`config.mk`:
```
export PLATFORM = asap7
export DESIGN_NAME = pipelined_barrel_shifter
export DESIGN_NICKNAME = d
export VERILOG_FILES = /design/src/rtl/shifter_pkg.sv /design/src/rtl/pipelined_barrel_shifter_shift_stage.sv /design/src/rtl/pipelined_barrel_shifter.sv
export SDC_FILE = /design/constraint.sdc
export NUM_CORES = 1
export LEC_CHECK = 0
export BUFFER_PORTS_ARGS = -buffer_cell BUFx2_ASAP7_75t_R
export CAP_MARGIN = 10
export CORE_MARGIN = 1.2
export CORE_UTILIZATION = 40
export CORNER = TC
export DETAILED_ROUTE_END_ITERATION = 8
export SETUP_SLACK_MARGIN = 40.0
export SLEW_MARGIN = 5
export SYNTH_ARGS = -nofsm -noshare
export SYNTH_HDL_FRONTEND = slang
export SYNTH_SLANG_ARGS = --single-unit
```
`constraint.sdc`:
```
# times in ps, capacitances in fF
create_clock -name clk -period 330 [get_ports clk]
set_clock_uncertainty 10 [all_clocks]
set_input_delay 66 -clock clk [delete_from_list [all_inputs] [get_ports clk]]
set_output_delay 66 -clock clk [all_outputs]
set_load 2 [all_outputs]
```
`src/rtl/shifter_pkg.sv`:
```
// Op codes and shared types for the pipelined barrel shifter.
// Optional flags (out_carry/out_zero) are built only with BSHIFT_FLAGS_EN.
package shifter_pkg;

  typedef logic [2:0] shift_op_t;

  localparam shift_op_t OP_SLL = 3'b000;
  localparam shift_op_t OP_SRL = 3'b001;
  localparam shift_op_t OP_SRA = 3'b010;
  localparam shift_op_t OP_ROL = 3'b011;
  localparam shift_op_t OP_ROR = 3'b100;

endpackage

```
`src/rtl/pipelined_barrel_shifter_shift_stage.sv`:
```
// One combinational mux level of the barrel shifter: shifts by SHIFT when en is set.
// The carry ports exist only when BSHIFT_FLAGS_EN is defined.
module shift_stage
  import shifter_pkg::*;
#(
  parameter int WIDTH = 16,
  parameter int SHIFT = 1
) (
  input  logic [WIDTH-1:0] data_in,
  input  shift_op_t        op,
  input  logic             en,
`ifdef BSHIFT_FLAGS_EN
  input  logic             carry_in,
  output logic             carry_out,
`endif
  output logic [WIDTH-1:0] data_out
);

  // Shifted or rotated word for this level; unknown op codes pass through.
  always_comb begin
    data_out = data_in;
    if (en) begin
      case (op)
        OP_SLL:  data_out = data_in << SHIFT;
        OP_SRL:  data_out = data_in >> SHIFT;
        OP_SRA:  data_out = $signed(data_in) >>> SHIFT;
        OP_ROL:  data_out = {data_in[WIDTH-SHIFT-1:0], data_in[WIDTH-1:WIDTH-SHIFT]};
        OP_ROR:  data_out = {data_in[SHIFT-1:0], data_in[WIDTH-1:SHIFT]};
        default: data_out = data_in;
      endcase
    end else begin
      data_out = data_in;
    end
  end

`ifdef BSHIFT_FLAGS_EN
  // Bit leaving the word at this level; the highest shifting level wins overall.
  always_comb begin
    carry_out = carry_in;
    if (en) begin
      case (op)
        OP_SLL:  carry_out = data_in[WIDTH-SHIFT];
        OP_SRL:  carry_out = data_in[SHIFT-1];
        OP_SRA:  carry_out = data_in[SHIFT-1];
        OP_ROL:  carry_out = data_in[WIDTH-SHIFT];
        OP_ROR:  carry_out = data_in[SHIFT-1];
        default: carry_out = carry_in;
      endcase
    end else begin
      carry_out = carry_in;
    end
  end
`endif

endmodule

```
`src/rtl/pipelined_barrel_shifter.sv`:
```
// Pipelined barrel shifter/rotator, one registered mux level per amount bit (LSB first),
// valid/ready on both sides with a global stall. Flags built only with BSHIFT_FLAGS_EN.
module pipelined_barrel_shifter
  import shifter_pkg::*;
#(
  parameter  int WIDTH = 16,
  localparam int AMT_W = $clog2(WIDTH)
) (
  input  logic             clk,
  input  logic             reset_n,
  input  logic             in_valid,
  output logic             in_ready,
  input  logic [WIDTH-1:0] in_data,
  input  logic [AMT_W-1:0] in_amt,
  input  logic [2:0]       in_op,
  output logic             out_valid,
  input  logic             out_ready,
  output logic [WIDTH-1:0] out_data,
  output logic             out_carry,
  output logic             out_zero
);

  logic             advance_s;
  logic [WIDTH-1:0] data_r [AMT_W];
  logic [AMT_W-1:0] valid_r;
  shift_op_t        op_r   [AMT_W-1];
  logic [AMT_W-1:0] amt_r  [AMT_W-1];

  logic [WIDTH-1:0] stage_in_s  [AMT_W];
  logic [WIDTH-1:0] stage_out_s [AMT_W];
  shift_op_t        stage_op_s  [AMT_W];
  logic [AMT_W-1:0] stage_amt_s [AMT_W];
  logic [AMT_W-1:0] stage_valid_s;

`ifdef BSHIFT_FLAGS_EN
  logic [AMT_W-1:0] carry_r;
  logic [AMT_W-1:0] carry_in_s;
  logic [AMT_W-1:0] carry_out_s;
  logic             zero_r;
`endif

  // The output register is the only place a stall can originate.
  assign advance_s = !valid_r[AMT_W-1] || out_ready;
  assign in_ready  = advance_s;

  for (genvar k = 0; k < AMT_W; k++) begin : gen_stage
    if (k == 0) begin : gen_head
      assign stage_in_s[k]    = in_data;
      assign stage_op_s[k]    = in_op;
      assign stage_amt_s[k]   = in_amt;
      assign stage_valid_s[k] = in_valid;
`ifdef BSHIFT_FLAGS_EN
      assign carry_in_s[k]    = 1'b0;
`endif
    end else begin : gen_link
      assign stage_in_s[k]    = data_r[k-1];
      assign stage_op_s[k]    = op_r[k-1];
      assign stage_amt_s[k]   = amt_r[k-1];
      assign stage_valid_s[k] = valid_r[k-1];
`ifdef BSHIFT_FLAGS_EN
      assign carry_in_s[k]    = carry_r[k-1];
`endif
    end

    shift_stage #(
      .WIDTH (WIDTH),
      .SHIFT (2 ** k)
    ) u_stage (
      .data_in   (stage_in_s[k]),
      .op        (stage_op_s[k]),
      .en        (stage_amt_s[k][k]),
`ifdef BSHIFT_FLAGS_EN
      .carry_in  (carry_in_s[k]),
      .carry_out (carry_out_s[k]),
`endif
      .data_out  (stage_out_s[k])
    );
  end

  // Stage registers: all advance together, or all hold while the output is stalled.
  always_ff @(posedge clk or negedge reset_n) begin
    if (!reset_n) begin
      valid_r <= '0;
      for (int k = 0; k < AMT_W; k++) begin
        data_r[k] <= '0;
      end
      for (int k = 0; k < AMT_W - 1; k++) begin
        op_r[k]  <= OP_SLL;
        amt_r[k] <= '0;
      end
    end else if (advance_s) begin
      valid_r <= stage_valid_s;
      for (int k = 0; k < AMT_W; k++) begin
        data_r[k] <= stage_out_s[k];
      end
      for (int k = 0; k < AMT_W - 1; k++) begin
        op_r[k]  <= stage_op_s[k];
        amt_r[k] <= stage_amt_s[k];
      end
    end
  end

  assign out_valid = valid_r[AMT_W-1];
  assign out_data  = data_r[AMT_W-1];

`ifdef BSHIFT_FLAGS_EN
  // Flag registers ride alongside the data and obey the same stall.
  always_ff @(posedge clk or negedge reset_n) begin
    if (!reset_n) begin
      carry_r <= '0;
      zero_r  <= 1'b0;
    end else if (advance_s) begin
      carry_r <= carry_out_s;
      zero_r  <= (stage_out_s[AMT_W-1] == '0);
    end
  end

  assign out_carry = carry_r[AMT_W-1];
  assign out_zero  = zero_r;
`else
  assign out_carry = 1'b0;
  assign out_zero  = 1'b0;
`endif

endmodule

```
`asap7_excerpts/config.mk`:
```
# Excerpt of asap7/config.mk
# The design's config.mk overrides what is set with ?=.
export DONT_USE_CELLS          = *x1p*_ASAP7* *xp*_ASAP7*
export DONT_USE_CELLS          += SDF* ICG*
export IO_PLACER_H             ?= M4
export IO_PLACER_V             ?= M5
export MIN_ROUTING_LAYER       ?= M2
export MIN_CLK_ROUTING_LAYER   ?= M4
export MAX_ROUTING_LAYER       ?= M7
```
`asap7_excerpts/tech.lef`:
```
# Excerpt of asap7/lef/asap7_tech_1x_201209.lef
LAYER M2
  TYPE ROUTING ;
  DIRECTION HORIZONTAL ;
  WIDTH 0.018 ;
  PITCH 0.045 0.036 ;
END M2
LAYER M3
  TYPE ROUTING ;
  DIRECTION VERTICAL ;
  PITCH 0.036 ;
  WIDTH 0.018 ;
END M3
LAYER M4
  TYPE ROUTING ;
  DIRECTION HORIZONTAL ;
  PITCH 0.048 ;
  WIDTH 0.024 ;
END M4
LAYER M5
  TYPE ROUTING ;
  DIRECTION VERTICAL ;
  PITCH 0.048 ;
  WIDTH 0.024 ;
END M5
LAYER M6
  TYPE ROUTING ;
  DIRECTION HORIZONTAL ;
  PITCH 0.064 ;
  WIDTH 0.032 ;
END M6
LAYER M7
  TYPE ROUTING ;
  DIRECTION VERTICAL ;
  PITCH 0.064 ;
  WIDTH 0.032 ;
  TYPE ROUTING ;
  DIRECTION VERTICAL ;
END M7
# Excerpt of asap7/lef/asap7sc7p5t_28_R_1x_220121a.lef
SITE asap7sc7p5t
  CLASS CORE ;
  SIZE 0.054 BY 0.270 ;
END asap7sc7p5t
```
`asap7_excerpts/setRC.tcl`:
```
# Excerpt of asap7/setRC.tcl
# Resistance in kohm and capacitance in fF, per um of wire. Final timing uses extracted values instead.
set_layer_rc -layer M2 -resistance 4.62311E-02 -capacitance 1.84542E-01
set_layer_rc -layer M3 -resistance 3.63251E-02 -capacitance 1.53955E-01
set_layer_rc -layer M4 -resistance 2.03083E-02 -capacitance 1.89434E-01
set_layer_rc -layer M5 -resistance 1.93005E-02 -capacitance 1.71593E-01
set_layer_rc -layer M6 -resistance 1.18619E-02 -capacitance 1.76146E-01
set_layer_rc -layer M7 -resistance 1.25311E-02 -capacitance 1.47030E-01
set_wire_rc -signal -resistance 3.23151E-02 -capacitance 1.73323E-01
set_wire_rc -clock -resistance 5.13971E-02 -capacitance 1.44549E-01
```
`asap7_excerpts/cells.lib`:
```
/* Excerpt of the cell library that the flow read, with its values unchanged. Cells: for some kinds
   of gate, the type with the most instances after synthesis of run 1. Some cells of the worst setup
   path after layout of run 1 are included. Delay tables are given for some arcs of that path. All
   files have the units and conditions of the first. Everything else is left out. */
/* asap7/lib/NLDM/asap7sc7p5t_AO_RVT_TT_nldm_211120.lib.gz */
library (asap7sc7p5t_AO_RVT_TT_nldm_211120) {
  delay_model : table_lookup;
  capacitive_load_unit (1,ff);
  leakage_power_unit : "1pW";
  time_unit : "1ps";
  voltage_unit : "1V";
  input_threshold_pct_fall : 50;
  input_threshold_pct_rise : 50;
  nom_temperature : 25;
  nom_voltage : 0.7;
  output_threshold_pct_fall : 50;
  output_threshold_pct_rise : 50;
  slew_lower_threshold_pct_fall : 10;
  slew_lower_threshold_pct_rise : 10;
  slew_upper_threshold_pct_fall : 90;
  slew_upper_threshold_pct_rise : 90;
  operating_conditions (PVT_0P7V_25C) {
    process : 1;
    temperature : 25;
    voltage : 0.7;
  }
  cell (AO21x1_ASAP7_75t_R) {
    area : 0.08748;
    leakage_power () {
      value : 121.333;
    }
    pin (Y) {
      direction : output;
      function : "(A1 * A2) + (B)";
      max_capacitance : 46.08;
    }
    pin (A1) {
      direction : input;
      capacitance : 0.556025;
    }
    pin (A2) {
      direction : input;
      capacitance : 0.57002;
    }
    pin (B) {
      direction : input;
      capacitance : 0.570737;
    }
  }
}
/* asap7/lib/NLDM/asap7sc7p5t_INVBUF_RVT_TT_nldm_220122.lib.gz */
library (asap7sc7p5t_INVBUF_RVT_TT_nldm_211120) {
  lu_table_template (delay_template_7x7_x1) {
    variable_1 : input_net_transition;
    variable_2 : total_output_net_capacitance;
  }
  cell (BUFx2_ASAP7_75t_R) {
    area : 0.0729;
    leakage_power () {
      value : 136.426;
    }
    pin (Y) {
      direction : output;
      function : "A";
      max_capacitance : 92.16;
    }
    pin (A) {
      direction : input;
      capacitance : 0.534279;
    }
  }
  cell (BUFx6f_ASAP7_75t_R) {
    area : 0.1458;
    pin (Y) {
      direction : output;
      function : "A";
      max_capacitance : 184.32;
      timing () {
        related_pin : "A";
        timing_sense : positive_unate;
        timing_type : combinational;
        cell_rise (delay_template_7x7_x1) {
          index_1 ("5, 10, 20, 40, 80, 160, 320");
          index_2 ("2.88, 5.76, 11.52, 23.04, 46.08, 92.16, 184.32");
          values ( \
            "14.6889, 17.1104, 21.3629, 29.3102, 44.8283, 75.684, 137.297", \
            "16.4199, 18.8364, 23.095, 31.0416, 46.5694, 77.4367, 139.047", \
            "19.7255, 22.1322, 26.3731, 34.3126, 49.7557, 80.5637, 142.182", \
            "24.7103, 27.1907, 31.4782, 39.4574, 54.9336, 85.8037, 147.427", \
            "31.5073, 34.1041, 38.4662, 46.4557, 61.9693, 92.7839, 154.335", \
            "40.4254, 43.3018, 47.886, 55.9021, 71.342, 102.21, 164.215", \
            "51.7087, 55.0676, 60.1395, 68.4044, 83.7605, 114.497, 176.085" \
          );
        }
      }
    }
    pin (A) {
      direction : input;
      capacitance : 1.20287;
    }
  }
  cell (INVx1_ASAP7_75t_R) {
    area : 0.04374;
    leakage_power () {
      value : 51.1588;
    }
    pin (Y) {
      direction : output;
      function : "!A";
      max_capacitance : 46.08;
    }
    pin (A) {
      direction : input;
      capacitance : 0.619928;
    }
  }
}
/* asap7/lib/NLDM/asap7sc7p5t_SEQ_RVT_TT_nldm_220123.lib */
library (asap7sc7p5t_SEQ_RVT_TT_nldm_220123) {
  cell (DFFASRHQNx1_ASAP7_75t_R) {
    area : 0.37908;
    leakage_power () {
      value : 288.555;
    }
    pin (QN) {
      direction : output;
      function : "IQN";
      max_capacitance : 46.08;
    }
    pin (CLK) {
      direction : input;
      capacitance : 0.462899;
    }
    pin (D) {
      direction : input;
      capacitance : 0.561679;
    }
    pin (RESETN) {
      direction : input;
      capacitance : 0.73979;
    }
    pin (SETN) {
      direction : input;
      capacitance : 1.07945;
    }
    ff (IQN,IQNN) {
      clear : "!SETN";
      clocked_on : "CLK";
      next_state : "!D";
      preset : "!RESETN";
    }
  }
}
/* asap7/lib/NLDM/asap7sc7p5t_SIMPLE_RVT_TT_nldm_211120.lib.gz */
library (asap7sc7p5t_SIMPLE_RVT_TT_nldm_211120) {
  lu_table_template (delay_template_7x7_x1) {
    variable_1 : input_net_transition;
    variable_2 : total_output_net_capacitance;
  }
  cell (AND3x1_ASAP7_75t_R) {
    area : 0.08748;
    leakage_power () {
      value : 100.76;
    }
    pin (Y) {
      direction : output;
      function : "(A * B * C)";
      max_capacitance : 46.08;
    }
    pin (A) {
      direction : input;
      capacitance : 0.589755;
    }
    pin (B) {
      direction : input;
      capacitance : 0.553015;
    }
    pin (C) {
      direction : input;
      capacitance : 0.55229;
    }
  }
  cell (NOR2x2_ASAP7_75t_R) {
    area : 0.1458;
    pin (Y) {
      direction : output;
      function : "(!A * !B)";
      max_capacitance : 92.16;
      timing () {
        related_pin : "A";
        timing_sense : negative_unate;
        timing_type : combinational;
        cell_fall (delay_template_7x7_x1) {
          index_1 ("5, 10, 20, 40, 80, 160, 320");
          index_2 ("1.44, 2.88, 5.76, 11.52, 23.04, 46.08, 92.16");
          values ( \
            "8.76278, 11.2455, 16.0231, 25.4734, 44.2764, 81.7924, 156.787", \
            "10.4477, 12.9059, 17.7242, 27.2258, 45.9804, 83.4659, 158.431", \
            "13.5865, 16.426, 21.2654, 30.7164, 49.3939, 86.9304, 161.945", \
            "18.053, 21.9103, 27.9938, 37.7915, 56.8479, 94.0475, 168.771", \
            "24.284, 29.2631, 37.7358, 50.7992, 71.1425, 108.77, 183.167", \
            "32.8852, 39.7277, 51.1371, 69.0059, 96.1744, 137.75, 212.391", \
            "44.9719, 53.9471, 69.1675, 93.7369, 130.099, 186.405, 269.296" \
          );
        }
      }
    }
    pin (A) {
      direction : input;
      capacitance : 1.93079;
    }
    pin (B) {
      direction : input;
      capacitance : 2.05083;
    }
  }
}
```
* The excerpt's cells in the synthesized netlist of run 1
** Cells by type
- DFFASRHQNx1 :: count 83, area 31.464 µm²
- AO21x1 :: count 81, area 7.086 µm²
- INVx1 :: count 57, area 2.493 µm²
- AND3x1 :: count 49, area 4.287 µm²
- BUFx2 :: count 45, area 3.280 µm²
- BUFx6f :: count 11, area 1.604 µm²
- NOR2x2 :: count 1, area 0.146 µm²
- types not in the excerpt (33) :: count 335, area 37.937 µm²
- all cells :: count 662, area 88.296 µm²

* Worst setup path after layout of run 1, arc by arc
Loads are pin plus wire capacitance. Wire resistance can move a delay away from a plain table lookup.
** Start of the path
- Kind :: reg-to-output
- Launch clock arrival :: 67.0 ps
** Arc by arc
- DFFASRHQNx1 :: pins CLK -> QN, edge in and out rise -> rise, input wire delay 0.0 ps, input transition 29.0 ps, fanout 2, output load 4.10 fF, arc delay 78.1 ps
- NOR2x2 :: pins A -> Y, edge in and out rise -> fall, input wire delay 1.1 ps, input transition 51.5 ps, fanout 3, output load 6.97 fF, arc delay 32.8 ps
- INVx6 :: pins A -> Y, edge in and out fall -> rise, input wire delay 0.7 ps, input transition 37.6 ps, fanout 3, output load 3.36 fF, arc delay 13.9 ps
- BUFx6f :: pins A -> Y, edge in and out rise -> rise, input wire delay 0.7 ps, input transition 15.4 ps, fanout 1, output load 2.64 fF, arc delay 17.9 ps
** At the end point
- Arrival :: 212.7 ps
- Data required time :: 254.0 ps
- Path slack :: 41.3 ps

==> results of run 1 <==
==> layout make-up <==
type / instances / share of cell area (%)
timing repair buffer: 72 / 6.74
clock buffer: 10 / 1.15
sequential: 83 / 32.2
inverter: 61 / 2.87
multi-input combinational: 446 / 49.1
timing repair inverter: 1 / 0.0896
tap: 108 / 3.23
tie: 85 / 3.81
clock inverter: 6 / 0.792
==> per-layer routing <==
metal | routed length (µm) | vias to the layer above | global-route usage, %
M5 | 43 | 0 | 2.18
M6 | 0 | 0 | 0
M2 | 739 | 3715 | 17.2
M4 | 137 | 36 | 1.40
M3 | 1020 | 364 | 16.4
M7 | 0 | - | 0
M1 | - | 2475 | -
==> layout by cell type, fill, tap and decap left out, drive strengths merged, types with 5 or more instances in the layout <==
| cell | instances |
|---|---|
| AO21 | 85 |
| DFFASRHQN | 83 |
| TIEHI | 83 |
| BUF | 82 |
| INV | 67 |
| AND3 | 50 |
| NAND2 | 43 |
| AND2 | 31 |
| OA21 | 30 |
| OAI21 | 29 |
| AO221 | 28 |
| OR2 | 20 |
| OR3 | 20 |
| AOI21 | 17 |
| OA222 | 14 |
| NOR2 | 11 |
| OA211 | 10 |
| AO32 | 9 |
| AOI221 | 8 |
| AO22 | 8 |
| AOI211 | 7 |
| OA22 | 6 |
| OAI22 | 5 |
==> sequential cells by signal, indices dropped and copies added (netlist names) <==
name      cells
amt_r         6
data_r       48
op_r          9
out_data     16
valid_r       4
==> per-stage QoR <==
step,instance area (µm²),utilization (%),worst slack [ps]
detailed placement,94.2,43.7,45.4
global placement,94.2,43.7,48.5
finish,97.6,45.2,41.3
global route,97.6,45.2,30.2
floorplan,91.9,-,72.5
CTS,96.5,44.7,34.2
==> where the power goes <==
group / internal [W] / leakage [nW] / total (W) / switching (W)
registers: 0.000496 / 15.3 / 0.000671 / 0.000175
logic: 0.000490 / 45.3 / 0.000992 / 0.000502
clock network: 0.0000719 / 2.06 / 0.000187 / 0.000115
total: 0.00106 / 62.6 / 0.00185 / 0.000792
==> kinds of logic after synthesis <==
family | count (synthesis) | synth area share [%]
flops | 83 | 35.6
other cells | 2 | 0.0991
simple gates | 178 | 17.9
xor+xnor | 7 | 1.29
buf+inv | 131 | 10.1
compound gates | 261 | 35.0
==> timing repair <==
item	4_1_cts	5_1_grt
setup buffers	3	3
resized for setup	5	11
endpoints found under the setup margin	2	40
gates cloned	1	1
pin swaps	1	1
hold buffers	0	1
endpoints found under the hold margin	0	1
==> worst paths after layout <==
path	start	to	slack, ps	depth (start not counted)
hold / removal	reset_n	out_data[0]	4	2
max in group asynchronous	reset_n	data_r[39]	246	2
setup / recovery	valid_r[3]	in_ready	41	3
setup reg to reg	valid_r[3]	out_data[5]	47	6
hold reg to reg	valid_r[2]	valid_r[3]	45	1
min in group clk	in_amt[3]	amt_r[11]	5	2
==> impl.org, run 1 <==
** Clock network
- Root Buffer Master :: BUFx4
- Clock tree sinks :: a little over 80
- H-tree depth :: 3
- Longest Clk Path Bufs :: 2
- TritonCTS clock tree :: built
- Number of clock buffers inserted by TritonCTS :: 9
- Clock latency on the worst-skew pair, taken at its later pin, is 67 ps.
- After clock tree synthesis, the clock-pin slew on the worst setup and hold paths is 29 ps.

** Finish
- The final layout contains just under 800 nets.
- Non-filler instance count after layout :: 872
- Cells with a size suffix above 1 make up between 20% and 30% of the layout.
- The filler cells instantiated in the layout total 1,150.
- The repair_antennas step left the layout with diodes totalling 0.
- The sequential cells in the finished layout cover a total of 31.5 µm².
- From synthesis to final layout, the design area changed by 10.5%.
- In the final layout, the multi-input gates occupy 47.9 µm².

** Synthesis
- For this run, the register share of the synthesized area comes to 35.6%.
- Syn. warnings :: 1
- Yosys attributes the largest share of cell area to DFFASRHQNx1, AO21x1, AND3x1.
- Among all flip-flop cells after synthesis, the most frequent one is DFFASRHQNx1.
- After technology mapping, the gate count stands at 662.
- Most frequent cells after synthesis :: DFFASRHQNx1, AO21x1, INVx1
- Top cell type by total area after synthesis :: DFFASRHQNx1
- Post-synth top area share :: 35.6%
- For this run, asynchronously set or reset flops after synthesis account for 100%.
- Synthesized area per cell :: 0.133 µm²
- Synthesis instantiated 40 different standard cells from the library.
- Yosys instantiated no cell more often than DFFASRHQNx1.
- Post-synthesis cell area :: 88.3 µm²
- The synthesized design contains 83 register bits.

** Detailed routing
- Number of nets still failing antenna checks after routing :: 0
- Before antenna repair, the detailed router went through 4 iterations.
- The final route contains 6,590 vias.
- Routed wire length :: 1940 µm
- Final routed wire length divided by cell count :: 2.22 µm
- The first routing iteration left 169 violations.
- After detailed routing, the number of remaining DRC violations is 0.
- Vias/cell :: 7.56

** Timing
- Final worst-path cycle share :: 87.5%
- Minimum clock period :: approximately 290 ps
- Max_slew headroom :: 44.4%
- The number of max-slew violations in the final report was 0.
- Setup repair after global routing could not meet its margin everywhere.
- Number of setup violations in the final report :: 0
- Hold Violations, Final :: 0
- At the pin with the least slew margin, the transition time is 178 ps.
- Setup total negative slack on the finished layout was measured at 0 ps.
- Hold is met by 3.92 ps.
- Max frequency :: 3.46 GHz

** Die
- The die covers 298 µm².
- Number of top-level pins :: between 40 and 50
- Die boundary height :: 17.3 µm
- The core region is approximately 220 µm².
- Standard-cell row count :: 54
- Once the floorplan was initialized, standard cells occupied 40.9% of the core.
- The die is 17.3 µm wide.

** Power
- Dividing total power by cell area gives a power density of between 15,000 and 20,000 mW/mm².
- The worst-case IR drop observed on VDD is approximately 4.5 mV.
- The completed layout was analyzed and its total power is 0.00185 W.
- Summed over all cells, the static leakage comes to 62.6 nW.

** Placement
- Quantity of I/O buffers inserted on ports :: 44
- Routability-driven placement finished with a final weighted congestion of 0.564.
- Post-DP HPWL :: 1410 µm
- In this run, placement finished with an instance count of 847.

** Setup path
- Highest-delay cell along the critical path :: DFFASRHQNx1
- STA classifies the critical path endpoint as an output port.
- Category of the most critical setup path :: reg -> out
- For this run, the slowest stage of the critical path takes slightly below 80 ps.
- At the worst endpoint, the required time is 254 ps.
- The cell family contributing the most delay on the critical path is flip-flops.
- Data arrival time of the critical path :: 213 ps
- Along the worst path, the maximum fanout reaches 3.
- Worst path buffer plus inverter count :: 2
- The worst setup path is launched from a flop.
- Cell chain of the critical path :: NOR2x2 -> INVx6 -> BUFx6f

** Global route
- Entering global routing, the biggest net connects 84 pins.
- Congestion Overflow GR :: 0
- Wire length of the first global-routing pass :: 3020 µm
- Across every metal layer, demand over resource in global routing totals 7.67%.
- Via count of the first global-routing pass :: 5,898

** Job
- Reported max-cap violation count :: 0

** Run status
- Status :: finished clean

** Worst hold path
- In this run the worst hold path is classified as in -> async.
(Power assumes the default switching activity.)
==> inputs of run 2 (changes only) <==
RECOVER_POWER = 25   (was unset)
TNS_END_PERCENT = 5   (was unset)
==> impl.org, run 2 (synthesis results as in run 1) <==
** Setup path
- STA classifies the critical path endpoint as a flop.
- For the worst setup path, the data required time is 381 ps.
- Crit path max fanout :: 16
- Traced cell by cell, the critical path runs through NAND2x1 -> AO21x1 -> AOI221x1 -> AO221x1.
- Data arrival time of the critical path :: roughly 340 ps
- The critical path in this run is classified as reg -> reg.
- Kind of launch point of the worst setup path :: flop
- Start point of the critical path :: op_r[7]
- The worst register-to-register path has a depth of 4.
- Highest-delay cell along the critical path :: DFFASRHQNx1
- Flop2flop setup slack :: 39 ps
- Endpoint of the most critical register-to-register path :: data_r[45]
- The startpoint identified for the worst register-to-register timing path is op_r[7].
- The largest single stage delay on the critical path is between 100 and 150 ps.

** Finish
- Synthesis-to-finish area growth :: 9.97%
- Ant diodes :: 0
- data_r holds more flip-flops than any other register.
- The post-route netlist has 28.2% of its cells at a drive strength greater than 1.
- Summing all non-filler instances in the final layout gives an area of between 90 and 100 µm².
- # fillers :: 1,153
- Count of nets after finishing :: 784
- Leading cell types in the layout, fill and taps excluded :: DFFASRHQNx1, TIEHIx1, AO21x1
- Number of flip-flops under the largest register name :: 48

** Timing
- The number of max-slew violations in the final report was 84.
- Minimum clock period :: 291 ps
- Fin worst setup slack :: 38.7 ps
- Number of setup violations in the final report :: 0
- Final worst-path cycle share :: 88.3%
- The count of endpoints failing hold in the final timing report was 0.
- Summed over all failing endpoints, the final setup total negative slack is 0 ps.
- For this run, the top clock speed supported by timing is 3.43 GHz.
- For the pin with the worst max-slew slack, the measured transition is slightly below 400 ps.
- Max_slew headroom :: -21.8%
- RSZ-0062 raised after global routing :: yes
- Worst hold-check slack :: 4.78 ps

** Global route
- Wire length of the first global-routing pass :: 3020 µm
- Congestion Overflow GR :: 0
- Overall fraction of global-route tracks in use :: about 7.7%
- Entering global routing, the biggest net connects 84 pins.
- The via count of the first global-routing pass is slightly below 6,000.

** Clock network
- Clock-pin slew was measured on the worst setup and hold paths at 29 ps.
- Longest Clk Path Bufs :: 2
- Number of clock buffers inserted by TritonCTS :: 9
- TritonCTS clock tree :: built
- Worst-skew pair later-pin latency :: 67 ps
- The H-tree was split into 3 levels.
- The tree built by TritonCTS fans out to 83 sinks.
- In this run the clock root is driven by a BUFx4.

** Detailed routing
- Dividing the detail-routed via count by the number of cells gives 7.52.
- Count of TritonRoute iterations in the first routing pass :: 4
- Total length of routed M4 wires :: 121 µm
- The final route contains 6,542 vias.
- Routed length on M2 :: 744 µm
- The count of nets left with antenna violations once routing finished came out at 0.
- For this block, the routed nets add up to 1930 µm of wire.
- Dividing the detail-routed wire length by the instance count gives 2.22 µm.
- Post-route DRC violation count :: 0
- M3 wire len :: 1020 µm
- Number of DRC markers after the initial detailed-route iteration :: 158

** Job
- Reported max-cap violation count :: 0

** Die
- 47 I/O pins were placed.
- Effective utilization at floorplan :: 40.9%
- Die boundary height :: roughly 17 µm
- Row generation in the floorplan step produced 54 rows.
- Placeable core area :: 216 µm²
- The die covers 298 µm².
- Overall die width :: 17.3 µm

** Worst hold path
- Hold Path Class :: in -> reg
- Hold Crit Endpoint :: amt_r[11]
- Instance count along the most critical hold path :: 2
- The startpoint identified for the worst hold timing path is in_amt[3].

** Power
- Total power consumption of the routed design :: around 0.0018 W
- Leakage power total :: slightly above 60 nW
- Dividing total power by cell area gives a power density of about 19,000 mW/mm².
- Worst VDD drop :: between 4 and 5 mV

** Placement
- Detailed placement finished with a half-perimeter wire length of roughly 1400 µm.
- Routability-driven placement finished with a final weighted congestion of 0.564.
- Pre-CTS setup slack :: around 45 ps
- Dpl cell area :: approximately 94 µm²
- Buffers placed on the I/O ports in this run total 44.

** Run status
- Failing checks :: max-slew violations
- Status :: finished with violations
[run 2: cell count changes in the layout (fill, tap and decap cells not counted), sizes merged]
cell  delta
BUF      -2
[run 2: how the worst max path moves through the flow]
stage                       endpoint  slack (ps)  cells past startpoint
final                     data_r[45]          39                      4
after global routing        in_ready          31                      3
after CTS                   in_ready          34                      3
after detailed placement  data_r[50]          45                      7
after global placement    data_r[45]          48                      4
after floorplan             in_ready          73                      6
[run 2: per-layer routing]
metal  vias up  track usage (%)  share of wire [%]
M5           0             2.18                2.2
M3         311             16.4                 53
M6           0                0                  0
M4          35             1.40                6.3
M1        2471                -                  -
M7           -                0                  0
M2        3725             17.2                 39
[run 2: area by class of cell]
type                       instances  area (µm²)  area share (%)
multi-input combinational        446        47.9            49.3
sequential                        83        31.5            32.4
timing repair buffer              70        6.14            6.32
tie                               85        3.72            3.83
tap                              108        3.15            3.24
inverter                          61        2.80            2.88
clock buffer                      10        1.12            1.16
clock inverter                     6       0.773           0.796
timing repair inverter             1      0.0875          0.0901
[run 2: what timing repair did]
item                                    CTS  global route
gates resized for setup                   5             7
setup buffers                             3             1
cloned                                    1             1
endpoints found under the setup margin    2            40
pin swaps                                 1             1
hold buffers                              0             1
endpoints found under the hold margin     0             1
[run 2: worst max-delay path: cells and delay by family, from the launching register on]
| kind | cells | cell delay, ps |
|---|---|---|
| flops | 1 | 102 |
| simple gates | 1 | 30 |
| compound gates | 3 | 139 |
[run 2: power by group]
| part | internal [W] | switching (W) | total (W) | leakage, nW |
|---|---|---|---|---|
| sequential | 0.000497 | 0.000177 | 0.000674 | 15.3 |
| combinational | 0.000483 | 0.000499 | 0.000982 | 44.5 |
| clock | 0.0000719 | 0.000116 | 0.000188 | 2.06 |
| total | 0.00105 | 0.000792 | 0.00184 | 61.8 |
[run 2: per-stage QoR]
stage               utilization (%)  instances
finish                         45.0        870
global route                   45.0        870
CTS                            44.7        867
detailed placement             43.7        847
global placement               43.7        847
floorplan                         -        745
==> inputs of run 3 (changes only) <==
BUFFER_PORTS_ARGS = unset   (was -buffer_cell BUFx2_ASAP7_75t_R)
DONT_BUFFER_PORTS = 1   (was unset)
TNS_END_PERCENT = 30   (was 5)
==> impl.org, run 3 (synthesis results as in run 1) <==
** Global route
- After global routing the overflow that remains totals 0.
- Across every metal layer, demand over resource in global routing totals between 7 and 8%.
- Wire length of the first global-routing pass :: about 3000 µm
- Via count of the first global-routing pass :: approximately 5,700
- In the global route stage, M2 resource usage came out at about 17%.
- Global routing consumed, on the M3 layer, ~16% of the routing resources.
- In the global route stage, M4 resource usage came out at under 10%.
- After global routing, the most crowded layer is M2.
- Entering global routing, the biggest net connects ~100 pins.

** Detailed routing
- For this block, the routed nets add up to 1930 µm of wire.
- Count of TritonRoute iterations in the first routing pass :: 4
- Via count :: 6,512
- Post-route DRC violation count :: 0
- Final routed wire length divided by cell count :: 2.31 µm
- Number of DRC markers after the initial detailed-route iteration :: 176
- Vias/cell :: 7.77
- Number of nets still failing antenna checks after routing :: 0

** Power
- For this design the ratio of total power to cell area is 19,100 mW/mm².
- In this run the static leakage power is 60.2 nW.
- Worst VDD drop :: 4.33 mV
- The design draws 0.00182 W.

** Placement
- Detailed placement ended at an HPWL of between 1000 and 1500 µm.
- The number of placed instances, taps included, is 793.
- Final weighted congestion in routability-driven placement :: just under 0.6
- Quantity of I/O buffers inserted on ports :: 0

** Worst hold path
- The min-delay analysis places its worst path in the category in -> reg.

** Setup path
- In this run the worst path has a maximum fanout of 49.
- Delay of the slowest cell on the worst path :: 71 ps
- STA classifies the critical path endpoint as a flop.
- Worst path buffer plus inverter count :: 1
- Grouping stages by cell kind, the critical path spends the most delay in compound AO/OA/AOI/OAI gates.
- At the worst endpoint, the required time is 368 ps.
- STA classifies the critical path startpoint as a flop.
- Highest-delay cell along the critical path :: DFFASRHQNx1
- The setup path with the least slack is of type reg -> reg.
- Data arrival time of the critical path :: 325 ps
- The signal on the critical path passes through NOR2x2 -> BUFx24 -> AOI21x1 -> AO32x1 -> AO21x2.

** Die
- Overall die width :: 17.3 µm
- Placeable core area :: around 220 µm²
- Die ar. :: 298 µm²
- In this run the count of I/O pins placed on the die edge is 47.
- Standard-cell row count :: 54
- Die boundary height :: 17.3 µm
- Once the floorplan was initialized, standard cells occupied 40.9% of the core.

** Run status
- Status :: finished with violations
- The checks that failed: max-slew violations.

** Clock network
- TritonCTS built the clock tree.
- The clock passes through at most 2 buffers.
- Worst-skew pair later-pin latency :: 66 ps
- Number of clock buffers inserted by TritonCTS :: 9
- After clock tree synthesis, the clock-pin slew on the worst setup and hold paths is 28 ps.
- H-tree depth :: 3
- The tree built by TritonCTS fans out to 83 sinks.
- CTS placed an instance of BUFx4 at the clock tree root.

** Finish
- Ant diodes :: 0
- Register containing the most flip-flops in the final layout :: data_r
- Number of flip-flops under the largest register name :: 48
- Non-filler instance count after layout :: 838
- Leading cell types in the layout, fill and taps excluded :: DFFASRHQNx1, TIEHIx1, AO21x1
- At the end of the flow, the number of nets in the layout was 753.
- Fill cells in the final layout number 1,095.
- Share of post-route cells with drive strength above 1 :: 25.1%
- Synthesis-to-finish area growth :: 7.74%
- For this run, the share of the core covered by cells in the final layout is 44.1%.

** Job
- Across the run, the number of max-cap violations was 0.

** Timing
- Derived from the worst setup path, the maximum achievable clock frequency is about 3.5 GHz.
- RSZ-0062 raised after global routing :: yes
- Minimum clock period :: 287 ps
- Final worst-path cycle share :: 86.8%
- Final hold analysis gives a worst-case slack of 5.53 ps.
- Max_slew headroom :: -21.2%
- After routing, the total negative slack on setup checks comes to 0 ps.
- For the pin with the worst max-slew slack, the measured transition is a little under 400 ps.
- The count of endpoints failing hold in the final timing report was 0.
- Number of setup violations in the final report :: 0
- The number of max-slew violations in the final report is 84.
## run 3: final timing paths
check	slack [ps]	cells past startpoint	to	start
min	6	2	amt_r[10]	in_amt[2]
max	43	5	out_data[6]	valid_r[3]
min in group asynchronous	72	2	out_data[7]	reset_n
max reg2reg	43	5	out_data[6]	valid_r[3]
min reg2reg	43	1	valid_r[3]	valid_r[2]
max in group asynchronous	146	2	data_r[40]	reset_n
## run 3: per-stage QoR
| stage | cell area (µm²) | worst slack, ps |
|---|---|---|
| after floorplan | 91.9 | 72.5 |
| after global placement | 90.0 | 49.7 |
| after detailed placement | 90.0 | 43.1 |
| after CTS | 93.4 | 36.1 |
| after global routing | 95.1 | 37.9 |
| final | 95.1 | 43.4 |
## run 3: layer usage
metal  part of all wire [%]  wire length, µm
M7                        0                0
M6                        0                0
M5                      2.0               38
M4                      8.0              154
M3                       52             1000
M2                       38              738
## run 3: layout make-up
cell class / instances / area [µm²] / area share [%]
multi-input combinational: 447 / 48.0 / 50.4
sequential: 83 / 31.5 / 33.1
timing repair buffer: 38 / 4.16 / 4.37
tie: 85 / 3.72 / 3.91
tap: 108 / 3.15 / 3.31
inverter: 61 / 2.83 / 2.97
clock buffer: 10 / 1.12 / 1.18
clock inverter: 5 / 0.642 / 0.674
timing repair inverter: 1 / 0.0875 / 0.0920
## run 3: repair_timing
item,CTS,global route
hold buffers,12,0
setup endpoints to repair,4,28
pin swaps,1,1
cloned,2,2
endpoints found under the hold margin,91,0
setup buffers,2,12
## run 3: report_power, final
group / total, W / internal, W / switching [W]
clock network: 0.000176 / 0.0000697 / 0.000107
logic: 0.000971 / 0.000474 / 0.000498
registers: 0.000672 / 0.000497 / 0.000176
total: 0.00182 / 0.00104 / 0.000780
## run 3: worst register-to-register path: stages, from the launching register on
cell and delay, ps:
DFFASRHQNx1 71, NOR2x2 31, BUFx24 37, AOI21x1 64, AO32x1 38, AO21x2 18
